--- config.mk ---
export PLATFORM = ihp-sg13g2
export DESIGN_NAME = ma_dm_scheduler_flat
export DESIGN_NICKNAME = d
export VERILOG_FILES = /design/src/rtl/ma_pkg.sv /design/src/rtl/ma_dm_scheduler_if.sv /design/src/rtl/ma_rr_arbiter.sv /design/src/rtl/ma_dm_scheduler.sv /design/src/flat_wrapper.sv
export SDC_FILE = /design/constraint.sdc
export NUM_CORES = 1
export LEC_CHECK = 0
export ABC_AREA = 0
export BUFFER_PORTS_ARGS = -buffer_cell sg13g2_buf_2
export CAP_MARGIN = 20
export CORE_MARGIN = 20
export CORE_UTILIZATION = 51
export DETAILED_ROUTE_END_ITERATION = 12
export PLACE_DENSITY_LB_ADDON = 0.15
export REMOVE_ABC_BUFFERS = 1
export SYNTH_ARGS = -nofsm -noshare
export SYNTH_HDL_FRONTEND = slang
export SYNTH_SLANG_ARGS = --single-unit
export TNS_END_PERCENT = 10
--- constraint.sdc ---
create_clock -name clk -period 2.8 [get_ports clk]
set_input_delay 0.42 -clock clk [delete_from_list [all_inputs] [get_ports clk]]
set_output_delay 0.42 -clock clk [all_outputs]
set_load 0.005 [all_outputs]
--- src/rtl/ma_pkg.sv ---
// ma_pkg: shared FSM/direction types and parameter defaults for the datamover scheduler
package ma_pkg;
  typedef enum logic [1:0] {ST_IDLE, ST_ISSUE, ST_WAIT, ST_DONE} state_t;
  typedef enum logic {DIR_RD = 1'b0, DIR_WR = 1'b1} dir_t;
  localparam int DEF_NUM_CH = 4;
  localparam int DEF_AXI_ADDR_WIDTH = 36;
  localparam int DEF_BRAM_ADDR_WIDTH = 10;
  localparam int DEF_BYTE_TRANS_WIDTH = 15;
  localparam int DEF_MAX_CHUNK = 4096;
  localparam int DEF_BRAM_WORD_BYTES = 16;
endpackage

--- src/rtl/ma_dm_scheduler_if.sv ---
// ma_dm_scheduler_if: channel request/completion and datamover command bundle
interface ma_dm_scheduler_if
  import ma_pkg::*;
#(
  parameter int NUM_CH = DEF_NUM_CH,
  parameter int AXI_ADDR_WIDTH = DEF_AXI_ADDR_WIDTH,
  parameter int BRAM_ADDR_WIDTH = DEF_BRAM_ADDR_WIDTH,
  parameter int BYTE_TRANS_WIDTH = DEF_BYTE_TRANS_WIDTH
);
  logic [NUM_CH-1:0] req_valid, req_ready, req_dir, cpl_valid;
  logic [NUM_CH-1:0][AXI_ADDR_WIDTH-1:0] req_axi_addr;
  logic [NUM_CH-1:0][BRAM_ADDR_WIDTH-1:0] req_bram_addr;
  logic [NUM_CH-1:0][BYTE_TRANS_WIDTH-1:0] req_bytes;
  logic dm_start, dm_done;
  logic [AXI_ADDR_WIDTH-1:0] dm_src_axi_addr, dm_dst_axi_addr;
  logic [BRAM_ADDR_WIDTH-1:0] dm_dst_bram_addr, dm_src_bram_addr;
  logic [BYTE_TRANS_WIDTH-1:0] dm_byte_to_trans;
  modport master (
    output req_valid, req_dir, req_axi_addr, req_bram_addr, req_bytes, dm_done,
    input req_ready, cpl_valid, dm_start, dm_src_axi_addr, dm_dst_bram_addr,
    input dm_src_bram_addr, dm_dst_axi_addr, dm_byte_to_trans
  );
  modport slave (
    input req_valid, req_dir, req_axi_addr, req_bram_addr, req_bytes, dm_done,
    output req_ready, cpl_valid, dm_start, dm_src_axi_addr, dm_dst_bram_addr,
    output dm_src_bram_addr, dm_dst_axi_addr, dm_byte_to_trans
  );
endinterface

--- src/rtl/ma_rr_arbiter.sv ---
// ma_rr_arbiter: one-hot round-robin grant, search starts at rr_ptr
module ma_rr_arbiter
  import ma_pkg::*;
#(
  parameter int NUM_CH = DEF_NUM_CH
) (
  input  logic [NUM_CH-1:0] req,
  input  logic [(NUM_CH > 1 ? $clog2(NUM_CH) : 1)-1:0] rr_ptr,
  output logic [NUM_CH-1:0] grant
);
  localparam int PW = NUM_CH > 1 ? $clog2(NUM_CH) : 1;
  logic [PW-1:0] idx;
  // scan farthest-first so the requester closest to rr_ptr wins
  always_comb begin
    grant = '0;
    idx = '0;
    for (int i = NUM_CH - 1; i >= 0; i--) begin
      idx = PW'((int'(rr_ptr) + i) % NUM_CH);
      grant = req[idx] ? NUM_CH'(1) << idx : grant;
    end
  end
endmodule

--- src/rtl/ma_dm_scheduler.sv ---
// ma_dm_scheduler: round-robin scheduler splitting channel transfers into datamover chunks
module ma_dm_scheduler
  import ma_pkg::*;
#(
  parameter int NUM_CH = DEF_NUM_CH,
  parameter int AXI_ADDR_WIDTH = DEF_AXI_ADDR_WIDTH,
  parameter int BRAM_ADDR_WIDTH = DEF_BRAM_ADDR_WIDTH,
  parameter int BYTE_TRANS_WIDTH = DEF_BYTE_TRANS_WIDTH,
  parameter int MAX_CHUNK = DEF_MAX_CHUNK,
  parameter int BRAM_WORD_BYTES = DEF_BRAM_WORD_BYTES
) (
  input  logic clk,
  input  logic rst,
  ma_dm_scheduler_if.slave bus,
  output logic busy
);
  localparam int PW = NUM_CH > 1 ? $clog2(NUM_CH) : 1;
  localparam int WS = $clog2(BRAM_WORD_BYTES);
  localparam logic [BYTE_TRANS_WIDTH-1:0] MAXC = BYTE_TRANS_WIDTH'(MAX_CHUNK);
  state_t state;
  dir_t dir, n_dir;
  logic [PW-1:0] rr_ptr, ch, gi;
  logic [NUM_CH-1:0] grant;
  logic [AXI_ADDR_WIDTH-1:0] axi_ptr, n_axi;
  logic [BRAM_ADDR_WIDTH-1:0] bram_ptr, n_bram;
  logic [BYTE_TRANS_WIDTH-1:0] remaining, n_rem, n_chunk;
  logic accept, load;
  ma_rr_arbiter #(.NUM_CH(NUM_CH)) u_arb (.req(bus.req_valid), .rr_ptr(rr_ptr), .grant(grant));
  assign bus.req_ready = state == ST_IDLE ? grant : '0;
  assign busy = state != ST_IDLE;
  assign accept = state == ST_IDLE && |grant;
  assign load = accept || (state == ST_WAIT && bus.dm_done);
  // index of the granted channel
  always_comb begin
    gi = '0;
    for (int i = 0; i < NUM_CH; i++) gi = grant[i] ? PW'(i) : gi;
  end
  // next command: fresh request fields on accept, advanced pointers after a chunk completes
  always_comb begin
    n_dir = accept ? dir_t'(bus.req_dir[gi]) : dir;
    n_axi = accept ? bus.req_axi_addr[gi] : axi_ptr + AXI_ADDR_WIDTH'(bus.dm_byte_to_trans);
    n_bram = accept ? bus.req_bram_addr[gi] : bram_ptr + BRAM_ADDR_WIDTH'(bus.dm_byte_to_trans >> WS);
    n_rem = accept ? bus.req_bytes[gi] : remaining - bus.dm_byte_to_trans;
    n_chunk = n_rem > MAXC ? MAXC : n_rem;
  end
  // FSM with registered command and completion outputs
  always_ff @(posedge clk) begin
    if (rst) begin
      state <= ST_IDLE;
      dir <= DIR_RD;
      rr_ptr <= '0;
      ch <= '0;
      axi_ptr <= '0;
      bram_ptr <= '0;
      remaining <= '0;
      bus.dm_start <= 1'b0;
      bus.dm_byte_to_trans <= '0;
      bus.dm_src_axi_addr <= '0;
      bus.dm_dst_bram_addr <= '0;
      bus.dm_src_bram_addr <= '0;
      bus.dm_dst_axi_addr <= '0;
      bus.cpl_valid <= '0;
    end else begin
      bus.dm_start <= 1'b0;
      bus.cpl_valid <= '0;
      if (load) begin
        dir <= n_dir;
        axi_ptr <= n_axi;
        bram_ptr <= n_bram;
        remaining <= n_rem;
        bus.dm_start <= n_rem != '0;
        bus.dm_byte_to_trans <= n_chunk;
        bus.dm_src_axi_addr <= n_dir == DIR_RD ? n_axi : '0;
        bus.dm_dst_bram_addr <= n_dir == DIR_RD ? n_bram : '0;
        bus.dm_src_bram_addr <= n_dir == DIR_WR ? n_bram : '0;
        bus.dm_dst_axi_addr <= n_dir == DIR_WR ? n_axi : '0;
      end
      case (state)
        ST_IDLE: begin
          if (accept) begin
            ch <= gi;
            state <= n_rem == '0 ? ST_DONE : ST_ISSUE;
          end
        end
        ST_ISSUE: state <= ST_WAIT;
        ST_WAIT: begin
          if (bus.dm_done) begin
            state <= n_rem == '0 ? ST_DONE : ST_ISSUE;
            if (n_rem == '0) bus.cpl_valid <= NUM_CH'(1) << ch;
          end
        end
        default: begin
          rr_ptr <= ch == PW'(NUM_CH - 1) ? '0 : ch + 1'b1;
          state <= ST_IDLE;
          if (~|bus.cpl_valid) bus.cpl_valid <= NUM_CH'(1) << ch;
        end
      endcase
    end
  end
endmodule

--- src/flat_wrapper.sv ---
// flat-port wrapper written by rule: the top's interface ports become plain ports
module ma_dm_scheduler_flat import ma_pkg::*;
#(
  parameter int NUM_CH = DEF_NUM_CH,
  parameter int AXI_ADDR_WIDTH = DEF_AXI_ADDR_WIDTH,
  parameter int BRAM_ADDR_WIDTH = DEF_BRAM_ADDR_WIDTH,
  parameter int BYTE_TRANS_WIDTH = DEF_BYTE_TRANS_WIDTH,
  parameter int MAX_CHUNK = DEF_MAX_CHUNK,
  parameter int BRAM_WORD_BYTES = DEF_BRAM_WORD_BYTES
)
  (clk, rst, busy, bus_req_valid, bus_req_dir, bus_req_axi_addr, bus_req_bram_addr, bus_req_bytes, bus_dm_done, bus_req_ready, bus_cpl_valid, bus_dm_start, bus_dm_src_axi_addr, bus_dm_dst_bram_addr, bus_dm_src_bram_addr, bus_dm_dst_axi_addr, bus_dm_byte_to_trans);
  ma_dm_scheduler_if #(.NUM_CH(NUM_CH), .AXI_ADDR_WIDTH(AXI_ADDR_WIDTH), .BRAM_ADDR_WIDTH(BRAM_ADDR_WIDTH), .BYTE_TRANS_WIDTH(BYTE_TRANS_WIDTH)) bus_i ();
  input  logic clk;
  input  logic rst;
  output logic busy;
  input wire logic [$bits(bus_i.req_valid)-1:0] bus_req_valid;
  input wire logic [$bits(bus_i.req_dir)-1:0] bus_req_dir;
  input wire logic [$bits(bus_i.req_axi_addr)-1:0] bus_req_axi_addr;
  input wire logic [$bits(bus_i.req_bram_addr)-1:0] bus_req_bram_addr;
  input wire logic [$bits(bus_i.req_bytes)-1:0] bus_req_bytes;
  input wire logic [$bits(bus_i.dm_done)-1:0] bus_dm_done;
  output wire logic [$bits(bus_i.req_ready)-1:0] bus_req_ready;
  output wire logic [$bits(bus_i.cpl_valid)-1:0] bus_cpl_valid;
  output wire logic [$bits(bus_i.dm_start)-1:0] bus_dm_start;
  output wire logic [$bits(bus_i.dm_src_axi_addr)-1:0] bus_dm_src_axi_addr;
  output wire logic [$bits(bus_i.dm_dst_bram_addr)-1:0] bus_dm_dst_bram_addr;
  output wire logic [$bits(bus_i.dm_src_bram_addr)-1:0] bus_dm_src_bram_addr;
  output wire logic [$bits(bus_i.dm_dst_axi_addr)-1:0] bus_dm_dst_axi_addr;
  output wire logic [$bits(bus_i.dm_byte_to_trans)-1:0] bus_dm_byte_to_trans;
  assign bus_i.req_valid = bus_req_valid;
  assign bus_i.req_dir = bus_req_dir;
  assign bus_i.req_axi_addr = bus_req_axi_addr;
  assign bus_i.req_bram_addr = bus_req_bram_addr;
  assign bus_i.req_bytes = bus_req_bytes;
  assign bus_i.dm_done = bus_dm_done;
  assign bus_req_ready = bus_i.req_ready;
  assign bus_cpl_valid = bus_i.cpl_valid;
  assign bus_dm_start = bus_i.dm_start;
  assign bus_dm_src_axi_addr = bus_i.dm_src_axi_addr;
  assign bus_dm_dst_bram_addr = bus_i.dm_dst_bram_addr;
  assign bus_dm_src_bram_addr = bus_i.dm_src_bram_addr;
  assign bus_dm_dst_axi_addr = bus_i.dm_dst_axi_addr;
  assign bus_dm_byte_to_trans = bus_i.dm_byte_to_trans;
  ma_dm_scheduler #(.NUM_CH(NUM_CH), .AXI_ADDR_WIDTH(AXI_ADDR_WIDTH), .BRAM_ADDR_WIDTH(BRAM_ADDR_WIDTH), .BYTE_TRANS_WIDTH(BYTE_TRANS_WIDTH), .MAX_CHUNK(MAX_CHUNK), .BRAM_WORD_BYTES(BRAM_WORD_BYTES)) u_core (.clk(clk), .rst(rst), .bus(bus_i), .busy(busy));
endmodule
--- ihp-sg13g2_excerpts/config.mk ---
# Excerpt of ihp-sg13g2/config.mk
# The design's config.mk overrides what is set with ?=.
export DONT_USE_CELLS += \
sg13g2_lgcp_1 \
sg13g2_sighold \
sg13g2_slgcp_1 \
sg13g2_dfrbp_2
export IO_PLACER_V ?= Metal2
export IO_PLACER_H ?= Metal3
export CORE_MARGIN ?= 17.5
export PLACE_DENSITY ?= 0.65
export MIN_ROUTING_LAYER    ?= Metal2
export MAX_ROUTING_LAYER    ?= Metal5
--- ihp-sg13g2_excerpts/tech.lef ---
# Excerpt of ihp-sg13g2/lef/sg13g2_tech.lef
LAYER Metal2
  TYPE ROUTING ;
  DIRECTION VERTICAL ;
  PITCH 0.48 ;
  WIDTH 0.20 ;
END Metal2
LAYER Metal3
  TYPE ROUTING ;
  DIRECTION HORIZONTAL ;
  PITCH 0.42 ;
  WIDTH 0.20 ;
END Metal3
LAYER Metal4
  TYPE ROUTING ;
  DIRECTION VERTICAL ;
  PITCH 0.48 ;
  WIDTH 0.20 ;
END Metal4
LAYER Metal5
  TYPE ROUTING ;
  DIRECTION HORIZONTAL ;
  PITCH 0.42 ;
  WIDTH 0.20 ;
END Metal5
# Excerpt of ihp-sg13g2/lef/sg13g2_stdcell.lef
SITE CoreSite
  CLASS CORE ;
  SIZE 0.48 BY 3.78 ;
END CoreSite
--- ihp-sg13g2_excerpts/setRC.tcl ---
# Excerpt of ihp-sg13g2/setRC.tcl
# kohm/um and pF/um, for estimates until the routed wires are extracted.
set_layer_rc -layer Metal2 -resistance 2.53519E-03 -capacitance 1.69121E-04
set_layer_rc -layer Metal3 -resistance 1.54329E-03 -capacitance 1.82832E-04
set_layer_rc -layer Metal4 -resistance 6.31424E-04 -capacitance 1.66454E-04
set_layer_rc -layer Metal5 -resistance 6.84051E-04 -capacitance 8.57431E-05
set_wire_rc -signal -resistance 2.07259E-03 -capacitance 1.73072E-04
set_wire_rc -clock -resistance 2.48603E-03 -capacitance 1.44812E-04
--- ihp-sg13g2_excerpts/cells.lib ---
/* Parts of the Liberty data used for synthesis and timing (excerpt, values as in the source).
   Cells: for some kinds of gate, the type with the most instances after synthesis of the first run.
   It also covers part of the worst setup path after synthesis of the first run. Delay tables are
   given for some arcs of that path, cut to the rows and columns near its slews and loads. Of an
   arc's conditions, only those that set its delay on the path are kept. Everything else is left
   out. */
/* ihp-sg13g2/lib/sg13g2_stdcell_typ_1p20V_25C.lib */
library (sg13g2_stdcell_typ_1p20V_25C) {
  delay_model : table_lookup;
  capacitive_load_unit (1,pf);
  leakage_power_unit : "1pW";
  time_unit : "1ns";
  voltage_unit : "1V";
  input_threshold_pct_fall : 50;
  input_threshold_pct_rise : 50;
  nom_temperature : 25;
  nom_voltage : 1.2;
  output_threshold_pct_fall : 50;
  output_threshold_pct_rise : 50;
  slew_lower_threshold_pct_fall : 20;
  slew_lower_threshold_pct_rise : 20;
  slew_upper_threshold_pct_fall : 80;
  slew_upper_threshold_pct_rise : 80;
  operating_conditions (sg13g2_stdcell_typ_1p20V_25C) {
    process : 1;
    temperature : 25;
    voltage : 1.2;
  }
  lu_table_template (TIMING_DELAY_7x7ds1) {
    variable_1 : input_net_transition;
    variable_2 : total_output_net_capacitance;
  }
  cell (sg13g2_a221oi_1) {
    area : 14.5152;
    pin (Y) {
      direction : "output";
      function : "!((A1*A2)+(B1*B2)+C1)";
      timing () {
        related_pin : "A2";
        timing_sense : negative_unate;
        timing_type : combinational;
        when : "(A1 * B1 * !B2 * !C1)";
        cell_rise (TIMING_DELAY_7x7ds1) {
          index_1 ("0.0186, 0.0966");
          index_2 ("0.001, 0.0234");
          values ( \
            "0.118621, 0.318279", \
            "0.148888, 0.349803" \
          );
        }
      }
    }
    pin (A1) {
      direction : "input";
      capacitance : 0.00296655;
    }
    pin (A2) {
      direction : "input";
      capacitance : 0.00300247;
    }
    pin (B1) {
      direction : "input";
      capacitance : 0.00292453;
    }
    pin (B2) {
      direction : "input";
      capacitance : 0.00302059;
    }
    pin (C1) {
      direction : "input";
      capacitance : 0.0028559;
    }
  }
  cell (sg13g2_buf_4) {
    area : 14.5152;
    pin (X) {
      direction : "output";
      function : "A";
      timing () {
        related_pin : "A";
        timing_sense : positive_unate;
        timing_type : combinational;
        cell_fall (TIMING_DELAY_7x7ds1) {
          index_1 ("0.0186, 0.0966, 0.174");
          index_2 ("0.001, 0.0936");
          values ( \
            "0.0624446, 0.126646", \
            "0.0998451, 0.165055", \
            "0.124525, 0.191821" \
          );
        }
      }
    }
    pin (A) {
      direction : "input";
      capacitance : 0.00370215;
    }
  }
  cell (sg13g2_dfrbpq_1) {
    area : 48.9888;
    cell_leakage_power : 510.516;
    pin (Q) {
      direction : "output";
      function : "IQ";
    }
    pin (CLK) {
      direction : "input";
      capacitance : 0.00276968;
    }
    pin (D) {
      direction : "input";
      capacitance : 0.00141962;
    }
    pin (RESET_B) {
      direction : "input";
      capacitance : 0.00508666;
    }
    ff (IQ,IQN) {
      clear : "RESET_B'";
      clocked_on : "CLK";
      next_state : "D";
    }
  }
  cell (sg13g2_nand2_1) {
    area : 7.2576;
    cell_leakage_power : 81.2456;
    pin (Y) {
      direction : "output";
      function : "!(A*B)";
    }
    pin (A) {
      direction : "input";
      capacitance : 0.00288593;
    }
    pin (B) {
      direction : "input";
      capacitance : 0.00297812;
    }
  }
  cell (sg13g2_nand4_1) {
    area : 10.8864;
    pin (Y) {
      direction : "output";
      function : "!(A*B*C*D)";
      timing () {
        related_pin : "D";
        timing_sense : negative_unate;
        timing_type : combinational;
        cell_fall (TIMING_DELAY_7x7ds1) {
          index_1 ("0.0186, 0.0966, 0.174");
          index_2 ("0.001, 0.0234");
          values ( \
            "0.0829563, 0.26089", \
            "0.108794, 0.289985", \
            "0.1265, 0.313436" \
          );
        }
      }
    }
    pin (A) {
      direction : "input";
      capacitance : 0.00287103;
    }
    pin (B) {
      direction : "input";
      capacitance : 0.00301034;
    }
    pin (C) {
      direction : "input";
      capacitance : 0.00302907;
    }
    pin (D) {
      direction : "input";
      capacitance : 0.00299934;
    }
  }
  cell (sg13g2_o21ai_1) {
    area : 9.072;
    cell_leakage_power : 126.64;
    pin (Y) {
      direction : "output";
      function : "!((A1+A2)*B1)";
      timing () {
        related_pin : "A2";
        timing_sense : negative_unate;
        timing_type : combinational;
        cell_rise (TIMING_DELAY_7x7ds1) {
          index_1 ("0.0186, 0.0966");
          index_2 ("0.001, 0.0234");
          values ( \
            "0.0584838, 0.216364", \
            "0.0878974, 0.251992" \
          );
        }
      }
    }
    pin (A1) {
      direction : "input";
      capacitance : 0.00337155;
    }
    pin (A2) {
      direction : "input";
      capacitance : 0.0033406;
    }
    pin (B1) {
      direction : "input";
      capacitance : 0.00320963;
    }
  }
}
-- The excerpt's cells in the synthesized netlist of the first run
- instances and area (cell ; number ; total area (um^2)):
    nand2_1 ; 194 ; 1408.0
    dfrbpq_1 ; 178 ; 8720.0
    o21ai_1 ; 172 ; 1560.4
    a221oi_1 ; 46 ; 667.7
    buf_4 ; 12 ; 174.2
    nand4_1 ; 11 ; 119.8
    types not in the excerpt (36) ; 994 ; 10058.5
    all cells ; 1607 ; 22708.5

-- Slew, load and delay along the worst setup path after synthesis of the first run
Ideal clock, no wire load.
- path type: input-to-reg
- input arrival: 0.4200 ns
- arcs (cell ; arc ; transitions ; slew at the input (ns) ; load capacitance (pF) ; cell delay (ns) ; output arrival (ns)):
    buf_4 ; A->X ; fall->fall ; 0.0000 ; 0.0170 ; 0.0646 ; 0.4846
    or2_1 ; A->X ; fall->fall ; 0.0274 ; 0.0058 ; 0.1100 ; 0.5946
    a221oi_1 ; A2->Y ; fall->rise ; 0.0361 ; 0.0078 ; 0.1858 ; 0.7803
    buf_2 ; A->X ; rise->rise ; 0.1664 ; 0.0402 ; 0.1775 ; 0.9578
    mux2_1 ; S->X ; rise->fall ; 0.0935 ; 0.0030 ; 0.1764 ; 1.1342
    a221oi_1 ; A2->Y ; fall->rise ; 0.0346 ; 0.0090 ; 0.1964 ; 1.3306
    and3_1 ; B->X ; rise->rise ; 0.1821 ; 0.0031 ; 0.1617 ; 1.4923
    nand4_1 ; D->Y ; rise->fall ; 0.0360 ; 0.0025 ; 0.1004 ; 1.5927
    or4_2 ; B->X ; fall->fall ; 0.0775 ; 0.0136 ; 0.2758 ; 1.8685
    nand2_1 ; B->Y ; fall->rise ; 0.0700 ; 0.0031 ; 0.0505 ; 1.9190
    nand3b_1 ; C->Y ; rise->fall ; 0.0365 ; 0.0036 ; 0.0816 ; 2.0006
    buf_4 ; A->X ; fall->fall ; 0.0685 ; 0.0315 ; 0.1078 ; 2.1083
    o21ai_1 ; A2->Y ; fall->rise ; 0.0400 ; 0.0014 ; 0.0695 ; 2.1778
- data arrival time: 2.1778 ns
- required time: 2.6706 ns
- setup slack: 0.4928 ns

==> flow_summary.ini, run 1 <==
[global_route]
grt_use_total = 0.135
grt_max_degree = 17
grt_pass1_vias = 13200
antenna_found_initial = 0
overflow = 0
grt_first_pass_wirelength_um = 96700

[run_status]
status = finished, violations left
failed_checks = max-fanout violations

[sta]
tightest_slew_ps = 445
rsz0062_at_grt = false
fin_crit_sh = 0.934
post-route-min-period_ps = 2620
relSlewSlack = 0.823
fin_setup_tns_ps = 0
drv_fanout = 1
setup_viol = 0
fin_hold_ws_ps = 285
hold_viol = 0
fin_worst_skew_ps = 9.72
drv_slew = 0
setup_slack_ps = 183
clock.fmax_mhz = 382

[setup_path]
worstPathRequired_ps = 3040
end_kind = register
cp_max_fo = 8
crit_start = u_core.state[1]
crit_path_end = u_core.bus.dm_byte_to_trans[0]
r2r_start = u_core.state[1]
worstPathCellList = nor2_1 > inv_1 > nor2_1 > buf_2 > buf_1 > nor2_1 > a221oi_1 > and3_1 > nand4_1 > or4_2 > nand2_1 > nand3b_1 > buf_1 > o21ai_1
path_buf_inv = 4
path_common_cell = nor2_1
crit_family = simple AND/OR/NAND/NOR gates
crit_type = reg -> reg
worstReg2RegEnd = u_core.bus.dm_byte_to_trans[0]
start_kind = register
crit_slowest_cell = or4_2
worstPathArrival_ps = 2850
r2r.worst_path.cells = 14
r2r_slack_ps = 180
slowest_delay_ps = 310
cp.depth = 14

[power]
pwr-share-clk = 0.292
vdd_drop_max_uv = 14300
seq_power_share = 0.464
leakage_nw = 1100
pwr_density_cell_nw_per_um2 = 308
p_switching_mw = 2.35
p_comb_frac = 0.244
p_int_mw = 6.50
power.total_mw = 8.85
netSwitchingFraction = 0.266

[cts]
cts_sinks = 178
cts_root_buf = buf_8
cts.path.max_buffers = 3
cts_tree = built
cts_setup_buffers = 0
cts_made_buffers = 49
htreeDepth = 5
clock_latency_ps = 370
hold_buffers = 0
ctsResizeCount = 0
path_clk_slew_ps = 30

[drt]
first_pass_iters = 5
drc = 0
wl_metal3_um = 30800
dr_wl_metal4_um = 3270
drt-total-wl_um = 66500
routedWlPerCell_um = 29.8
metal2_length_um = 32400
viasPerCell = 6.02
postRouteAntennaNets = 0
vias = 13500
drt_iter0_drc = 948

[synthesis]
yosysMostFrequentCell = nand2_1
yosys.cell_types.count = 42
ys_seq_area_frac = 0.384
synth_area_leaders = dfrbpq_1 38%, o21ai_1 6.9%, nand2_1 6.2%
synth.largest_area_cell = dfrbpq_1
synth_flop_cell = dfrbpq_1
ys_warn_count = 1
synthDominantCellAreaShare = 0.384
ys_top_cells_by_count = 194 x nand2_1, 178 x dfrbpq_1, 172 x o21ai_1
synthCells = 1607
synth.cell_area_um2 = 22700
ys_ff_latch = 178
synth_area_per_cell_um2 = 14.1

[final_layout]
multi_input_area_um2 = 12100
fillers = 2334
final-seq-area_um2 = 8720
drive_above_1_share = 0.204
instances_no_fill = 2234
diodes = 0
syn_to_final_growth_pct = 26.3
nets = 2477
fin_util = 0.655
stdcell_area_um2 = 28700

[placement]
dp_cells = 2171
dp_slack_ps = -64.1
dpl_cell_area_um2 = 27100
place.gp.congestion = 0.590
port_buffers = 369
hpwl_um = 55100

[floorplan]
dieArea_um2 = 63000
n_tap_cell = 0
fp-row-count = 55
io_pins = 372
start_util = 0.518
coreArea_um2 = 43800
dieHeight_um = 251
die_x_um = 251

[worst_hold_path]
min_path_type = reg -> reg

[flow_run]
cap_violations = 0
[logic make-up (layout without fill, tap and decap cells)]
kind of cell,count (synthesis),after routing,synth area share
other cells,2,180,0.000639
xor+xnor,75,75,0.0479
flops,178,178,0.384
mux,65,65,0.0520
simple gates,623,623,0.235
compound gates,446,446,0.198
buf+inv,218,667,0.0823
[per-layer routing]
metal,up-vias,part of all wire,global-route usage
Metal5,-,0.00066,0
Metal4,5,0.049,0.00411
Metal3,492,0.46,0.224
Metal2,6203,0.49,0.322
Metal1,6753,-,-
[power groups by stage]
stage	registers, mW	logic, mW	clock network [mW]
after detailed placement	4.13	2.12	0
after floorplan	4.09	1.31	0
after global routing	4.13	2.38	2.70
final	4.11	2.16	2.58
after CTS	4.10	2.14	2.59
after global placement	4.12	2.09	0
[state kept, by name, indices dropped and copies added, names as in the netlist, 2 cells and up]
register	count
u_core.state	2
u_core.bus.dm_dst_bram_addr	10
u_core.bus.cpl_valid	4
u_core.bus.dm_dst_axi_addr	36
u_core.remaining	15
u_core.rr_ptr	2
u_core.bus.dm_src_axi_addr	36
u_core.ch	2
u_core.bus.dm_byte_to_trans	13
u_core.bus.dm_src_bram_addr	10
u_core.bram_ptr	10
u_core.axi_ptr	36
[worst min-delay path by stage]
stage | startpoint | to | slack [ps] | cells past startpoint
detailed placement | u_core.bus.dm_dst_axi_addr[4] | u_core.bus.dm_dst_axi_addr[4] | 280 | 2
global route | u_core.bus.dm_dst_axi_addr[4] | u_core.bus.dm_dst_axi_addr[4] | 300 | 2
CTS | u_core.bus.dm_dst_axi_addr[4] | u_core.bus.dm_dst_axi_addr[4] | 280 | 2
finish | u_core.bus.dm_src_bram_addr[4] | u_core.bus.dm_src_bram_addr[4] | 290 | 2
global placement | u_core.bus.dm_dst_axi_addr[28] | u_core.bus.dm_dst_axi_addr[28] | 270 | 2
floorplan | u_core.bus.dm_dst_axi_addr[0] | u_core.bus.dm_dst_axi_addr[0] | 270 | 2
[layout make-up]
| type | instances | share of cell area |
|---|---|---|
| multi-input cells | 1209 | 0.422 |
| tie cells | 180 | 0.0456 |
| clock inverters | 14 | 0.00266 |
| flip-flops and latches | 178 | 0.304 |
| repair buffers | 535 | 0.160 |
| clock buffers | 49 | 0.0524 |
| inverters | 69 | 0.0132 |
[layout by cell type, fill, tap and decap left out, types with 8 or more instances in the layout]
cell type	count
nor2_1	131
o21ai_1	172
inv_1	82
mux2_1	64
dfrbpq_1	178
buf_8	33
and2_1	23
a221oi_1	46
nand2b_1	39
buf_16	16
buf_1	147
nor2b_1	37
nor4_1	20
a21oi_1	143
nand3b_1	9
and3_1	9
nor3_1	43
xnor2_1	55
xor2_1	20
or2_1	22
a21o_1	23
tiehi	178
nand4_1	11
buf_2	388
or3_1	8
a22oi_1	61
nand2_1	194
nand3_1	55
[worst min-delay path, cell delays in order, from the launching register on]
cell and delay (ps):
dfrbpq_1 180, nand2_1 40, o21ai_1 40
Power figures use the tool's default switching activity.
==> run 2: changes to the inputs <==
--- a/config.mk
+++ b/config.mk
@@ -8,7 +8,7 @@
 export ABC_AREA = 0
 export BUFFER_PORTS_ARGS = -buffer_cell sg13g2_buf_2
 export CAP_MARGIN = 20
-export CORE_MARGIN = 20
+export CORE_MARGIN = 17
 export CORE_UTILIZATION = 51
 export DETAILED_ROUTE_END_ITERATION = 12
 export PLACE_DENSITY_LB_ADDON = 0.15
==> constraint.sdc (replaced) <==
create_clock -name clk -period 2.8 [get_ports clk]
set_input_delay 0.56 -clock clk [delete_from_list [all_inputs] [get_ports clk]]
set_output_delay 0.56 -clock clk [all_outputs]
set_load 0.05 [all_outputs]
==> flow_summary.ini, run 2 (synthesized netlist as in run 1, its figures left out) <==
[setup_path]
start_kind = register
r2r_slack_ps = 200
r2r.worst_path.cells = 14
worstPathRequired_ps = 3040
cp_max_fo = 8
crit_start = u_core.rr_ptr[1]
crit_type = reg -> reg
end_kind = register
crit_path_end = u_core.bus.dm_byte_to_trans[5]
worstReg2RegEnd = u_core.bus.dm_byte_to_trans[5]
worstPathArrival_ps = 2830
r2r_start = u_core.rr_ptr[1]

[cts]
path_clk_slew_ps = 30
clock_latency_ps = 370
cts_tree = built
cts.path.max_buffers = 3
htreeDepth = 5
cts_made_buffers = 49
cts_sinks = 178
hold_buffers = 0
cts_root_buf = buf_8

[sta]
drv_fanout = 1
drv_slew = 0
post-route-min-period_ps = 2600
fin_crit_sh = 0.928
clock.fmax_mhz = 385
fin_worst_skew_ps = 6.90
hold_viol = 0
tightest_slew_ps = 445
setup_viol = 0
relSlewSlack = 0.822
rsz0062_at_grt = false

[placement]
hpwl_um = 54700
port_buffers = 369
dpl_cell_area_um2 = 27200
place.gp.congestion = 0.594

[power]
leakage_nw = 1090
pwr_density_cell_nw_per_um2 = 321
vdd_drop_max_uv = 6650

[global_route]
grt_first_pass_wirelength_um = 100000
grt_use_total = 0.143
overflow = 0
grt_pass1_vias = 13700
antenna_found_initial = 0
grt_max_degree = 17

[worst_hold_path]
hold_path_depth = 2
min_path_type = reg -> reg

[final_layout]
nets = 2495
fin_util = 0.658
diodes = 0
stdcell_area_um2 = 28800
final_common_cell = buf_2
syn_to_final_growth_pct = 27.0
drive_above_1_share = 0.201
top_regs = u_core.axi_ptr x36, u_core.bus.dm_dst_axi_addr x36, u_core.bus.dm_src_axi_addr x36
layout_common_cells = 380 x buf_2, 194 x nand2_1, 178 x dfrbpq_1, 178 x tiehi, 172 x o21ai_1

[drt]
first_pass_iters = 8
routedWlPerCell_um = 29.9
drt_iter0_drc = 968
postRouteAntennaNets = 0
drt-total-wl_um = 67200
drc = 0
vias = 13700
viasPerCell = 6.10

[floorplan]
start_util = 0.518
io_pins = 372
die_x_um = 245
dieArea_um2 = 60000
fp-row-count = 55
dieHeight_um = 245
coreArea_um2 = 43800
n_tap_cell = 0

[flow_run]
cap_violations = 0

[run_status]
failed_checks = max-fanout violations
status = finished, violations left
[run 2: metrics by stage]
| step | TNS (ps) | total power [mW] | hold WS (ps) | std cells | setup WS (ps) |
|---|---|---|---|---|---|
| final | 0 | 9.25 | 281 | 2252 | 201 |
| after global routing | 0 | 9.62 | 295 | 2252 | 8.20 |
| after CTS | 0 | 9.22 | 283 | 2250 | 233 |
| after detailed placement | -403 | 6.61 | 274 | 2187 | -70.4 |
| after global placement | 0 | 6.55 | 271 | 2187 | 88.5 |
| after floorplan | -215600 | 5.72 | 287 | 1636 | -1980 |
[run 2: cell type report]
type,instances,area [um^2]
multi-input combinational,1209,12100
fill,2314,15000
timing repair buffer,553,4750
inverter,69,377
clock inverter,14,76.2
clock buffer,49,1500
tie,180,1310
sequential,178,8720
[run 2: worst min-delay path by stage]
stage,to,slack [ps],start
floorplan,u_core.remaining[10],290,u_core.remaining[10]
global placement,u_core.bus.dm_src_bram_addr[4],270,u_core.bus.dm_src_bram_addr[4]
detailed placement,u_core.bus.dm_dst_axi_addr[4],270,u_core.bus.dm_dst_axi_addr[4]
CTS,u_core.bus.dm_src_bram_addr[4],280,u_core.bus.dm_src_bram_addr[4]
global route,u_core.bus.dm_src_bram_addr[0],300,u_core.bus.dm_src_bram_addr[0]
finish,u_core.bus.dm_dst_axi_addr[27],280,u_core.bus.dm_dst_axi_addr[27]
[run 2: power breakdown]
group | switching [mW] | total [mW] | internal [mW]
combinational | 1.62 | 2.53 | 0.914
sequential | 0.207 | 4.10 | 3.90
clock | 0.902 | 2.61 | 1.71
total | 2.73 | 9.25 | 6.52
[run 2: what timing repair did]
item                       4_1_cts  5_1_grt
setup endpoints to repair        0        8
setup buffers                    0        2
gates resized for setup          0        0
[run 2: per-layer routing]
layer	up-vias	share of wire	track usage	wire, um
Metal1	6790	-	-	-
Metal2	6445	0.49	0.343	32900
Metal5	-	0.00034	0	23
Metal4	9	0.049	0.00770	3300
Metal3	498	0.46	0.235	31000
[run 2: worst max-delay path, stage by stage, from the launching register on]
cell      delay [ps]
dfrbpq_1         230
buf_1            170
nand2_1           80
a221oi_1         320
nor2_1           160
buf_1            170
nand2_1           70
nand4_1          120
nand2_1          120
nand4_1          160
or4_2            310
nand2_1           60
nand3b_1         190
buf_2            200
o21ai_1          100
==> run 3: changes to the inputs <==
--- a/config.mk
+++ b/config.mk
@@ -7,11 +7,10 @@
 export LEC_CHECK = 0
 export ABC_AREA = 0
 export BUFFER_PORTS_ARGS = -buffer_cell sg13g2_buf_2
-export CAP_MARGIN = 20
 export CORE_MARGIN = 17
 export CORE_UTILIZATION = 51
 export DETAILED_ROUTE_END_ITERATION = 12
-export PLACE_DENSITY_LB_ADDON = 0.15
+export PLACE_DENSITY = 0.8
 export REMOVE_ABC_BUFFERS = 1
 export SYNTH_ARGS = -nofsm -noshare
 export SYNTH_HDL_FRONTEND = slang
==> flow_summary.ini, run 3 (synthesized netlist as in run 1, its figures left out) <==
[final_layout]
layout_common_cells = 389 x buf_2, 194 x nand2_1, 178 x dfrbpq_1, 178 x tiehi, 172 x o21ai_1
fin_util = 0.657
diodes = 0
drive_above_1_share = 0.206
syn_to_final_growth_pct = 26.8
nets = 2485
top_regs = u_core.axi_ptr x36, u_core.bus.dm_dst_axi_addr x36, u_core.bus.dm_src_axi_addr x36
final_common_cell = buf_2

[cts]
cts_made_buffers = 49
cts_root_buf = buf_8
htreeDepth = 5
ctsResizeCount = 0
cts.path.max_buffers = 3
path_clk_slew_ps = 30
cts_sinks = 178
cts_setup_buffers = 0
hold_buffers = 0
clock_latency_ps = 370
cts_tree = built

[drt]
viasPerCell = 6.14
drt_iter0_drc = 996
vias = 13800
drt-total-wl_um = 66500
postRouteAntennaNets = 0
first_pass_iters = 5
routedWlPerCell_um = 29.7
drc = 0

[run_status]
failed_checks = max-fanout violations
status = finished, violations left

[setup_path]
crit_type = reg -> reg
slowest_delay_ps = 240
worstPathCellList = nor2_1 > inv_1 > nor2_1 > buf_1 > buf_1 > nor3_1 > nand2_1 > or2_2 > mux2_2 > nand4_1 > or3_1 > nand3b_1 > buf_2 > o21ai_1
start_kind = register
worstReg2RegEnd = u_core.bus.dm_byte_to_trans[4]
end_kind = register
cp_max_fo = 8
r2r_start = u_core.state[1]
crit_slowest_cell = buf_1
crit_start = u_core.state[1]
crit_path_end = u_core.bus.dm_byte_to_trans[4]
path_buf_inv = 4
cp.depth = 14
r2r_slack_ps = 250
crit_family = simple AND/OR/NAND/NOR gates
worstPathRequired_ps = 3040
worstPathArrival_ps = 2790
r2r.worst_path.cells = 14

[sta]
post-route-min-period_ps = 2550
drv_fanout = 1
hold_viol = 0
fin_crit_sh = 0.911
rsz0062_at_grt = false
fin_worst_skew_ps = 8.64
clock.fmax_mhz = 392
relSlewSlack = 0.836
drv_slew = 0
fin_setup_tns_ps = 0
tightest_slew_ps = 412
setup_viol = 0

[global_route]
grt_max_degree = 17
grt_pass1_vias = 13600
antenna_found_initial = 0
grt_first_pass_wirelength_um = 99400
grt_use_total = 0.142
overflow = 0

[placement]
port_buffers = 369
place.gp.congestion = 0.594
hpwl_um = 55100

[floorplan]
dieArea_um2 = 60000
die_x_um = 245
n_tap_cell = 0
fp-row-count = 55
dieHeight_um = 245
io_pins = 372
start_util = 0.518
coreArea_um2 = 43800

[worst_hold_path]
min_path_type = reg -> reg
hold_start = u_core.bus.dm_src_axi_addr[33]

[flow_run]
cap_violations = 0

[power]
vdd_drop_max_uv = 5820
leakage_nw = 1090
pwr_density_cell_nw_per_um2 = 319
[run 3: cell types whose count changed in the layout (fill, tap and decap cells not counted), sizes merged]
cell and change:
buf -10
[run 3: worst min-delay path by stage]
stage	to	slack (ps)	cells after the start
final	u_core.bus.dm_src_axi_addr[33]	280	2
after global routing	u_core.bus.dm_dst_axi_addr[7]	300	2
after CTS	u_core.bus.dm_dst_axi_addr[2]	280	2
after detailed placement	u_core.bus.dm_dst_axi_addr[2]	280	2
after global placement	u_core.bus.dm_dst_axi_addr[18]	270	2
after floorplan	u_core.remaining[10]	290	2
[run 3: power breakdown]
group / switching [mW] / internal [mW] / total [mW]
Sequential: 0.202 / 3.90 / 4.10
Combinational: 1.61 / 0.915 / 2.52
Clock: 0.863 / 1.71 / 2.57
Total: 2.67 / 6.53 / 9.20
[run 3: metal layers]
metal   up-vias  track usage  wire length [um]
Metal1     6785            -                 -
Metal2     6321        0.347             32300
Metal3      648        0.226             29600
Metal4        4      0.00994              4620
Metal5        -            0                 3
[run 3: through the flow]
step	worst slack, ps	cells	cell area (um^2)	power [mW]	hold WS [ps]
after floorplan	-1980	1636	22500	5.72	287
after detailed placement	-65.1	2179	27200	6.60	276
final	250	2242	28800	9.20	282
after global placement	71.9	2179	27200	6.53	273
after CTS	284	2242	28800	9.17	284
after global routing	20.6	2242	28800	9.57	295
[run 3: area by class of cell]
type | instances | area [um^2]
fill | 2318 | 15000
multi-input combinational | 1209 | 12100
sequential | 178 | 8720
timing repair buffer | 543 | 4710
clock buffer | 49 | 1500
tie | 180 | 1310
inverter | 69 | 377
clock inverter | 14 | 76.2
[run 3: tightest hold or removal path, cell delays in order (launching register included)]
cell      delay [ps]
dfrbpq_1         170
nand2_1           40
o21ai_1           40
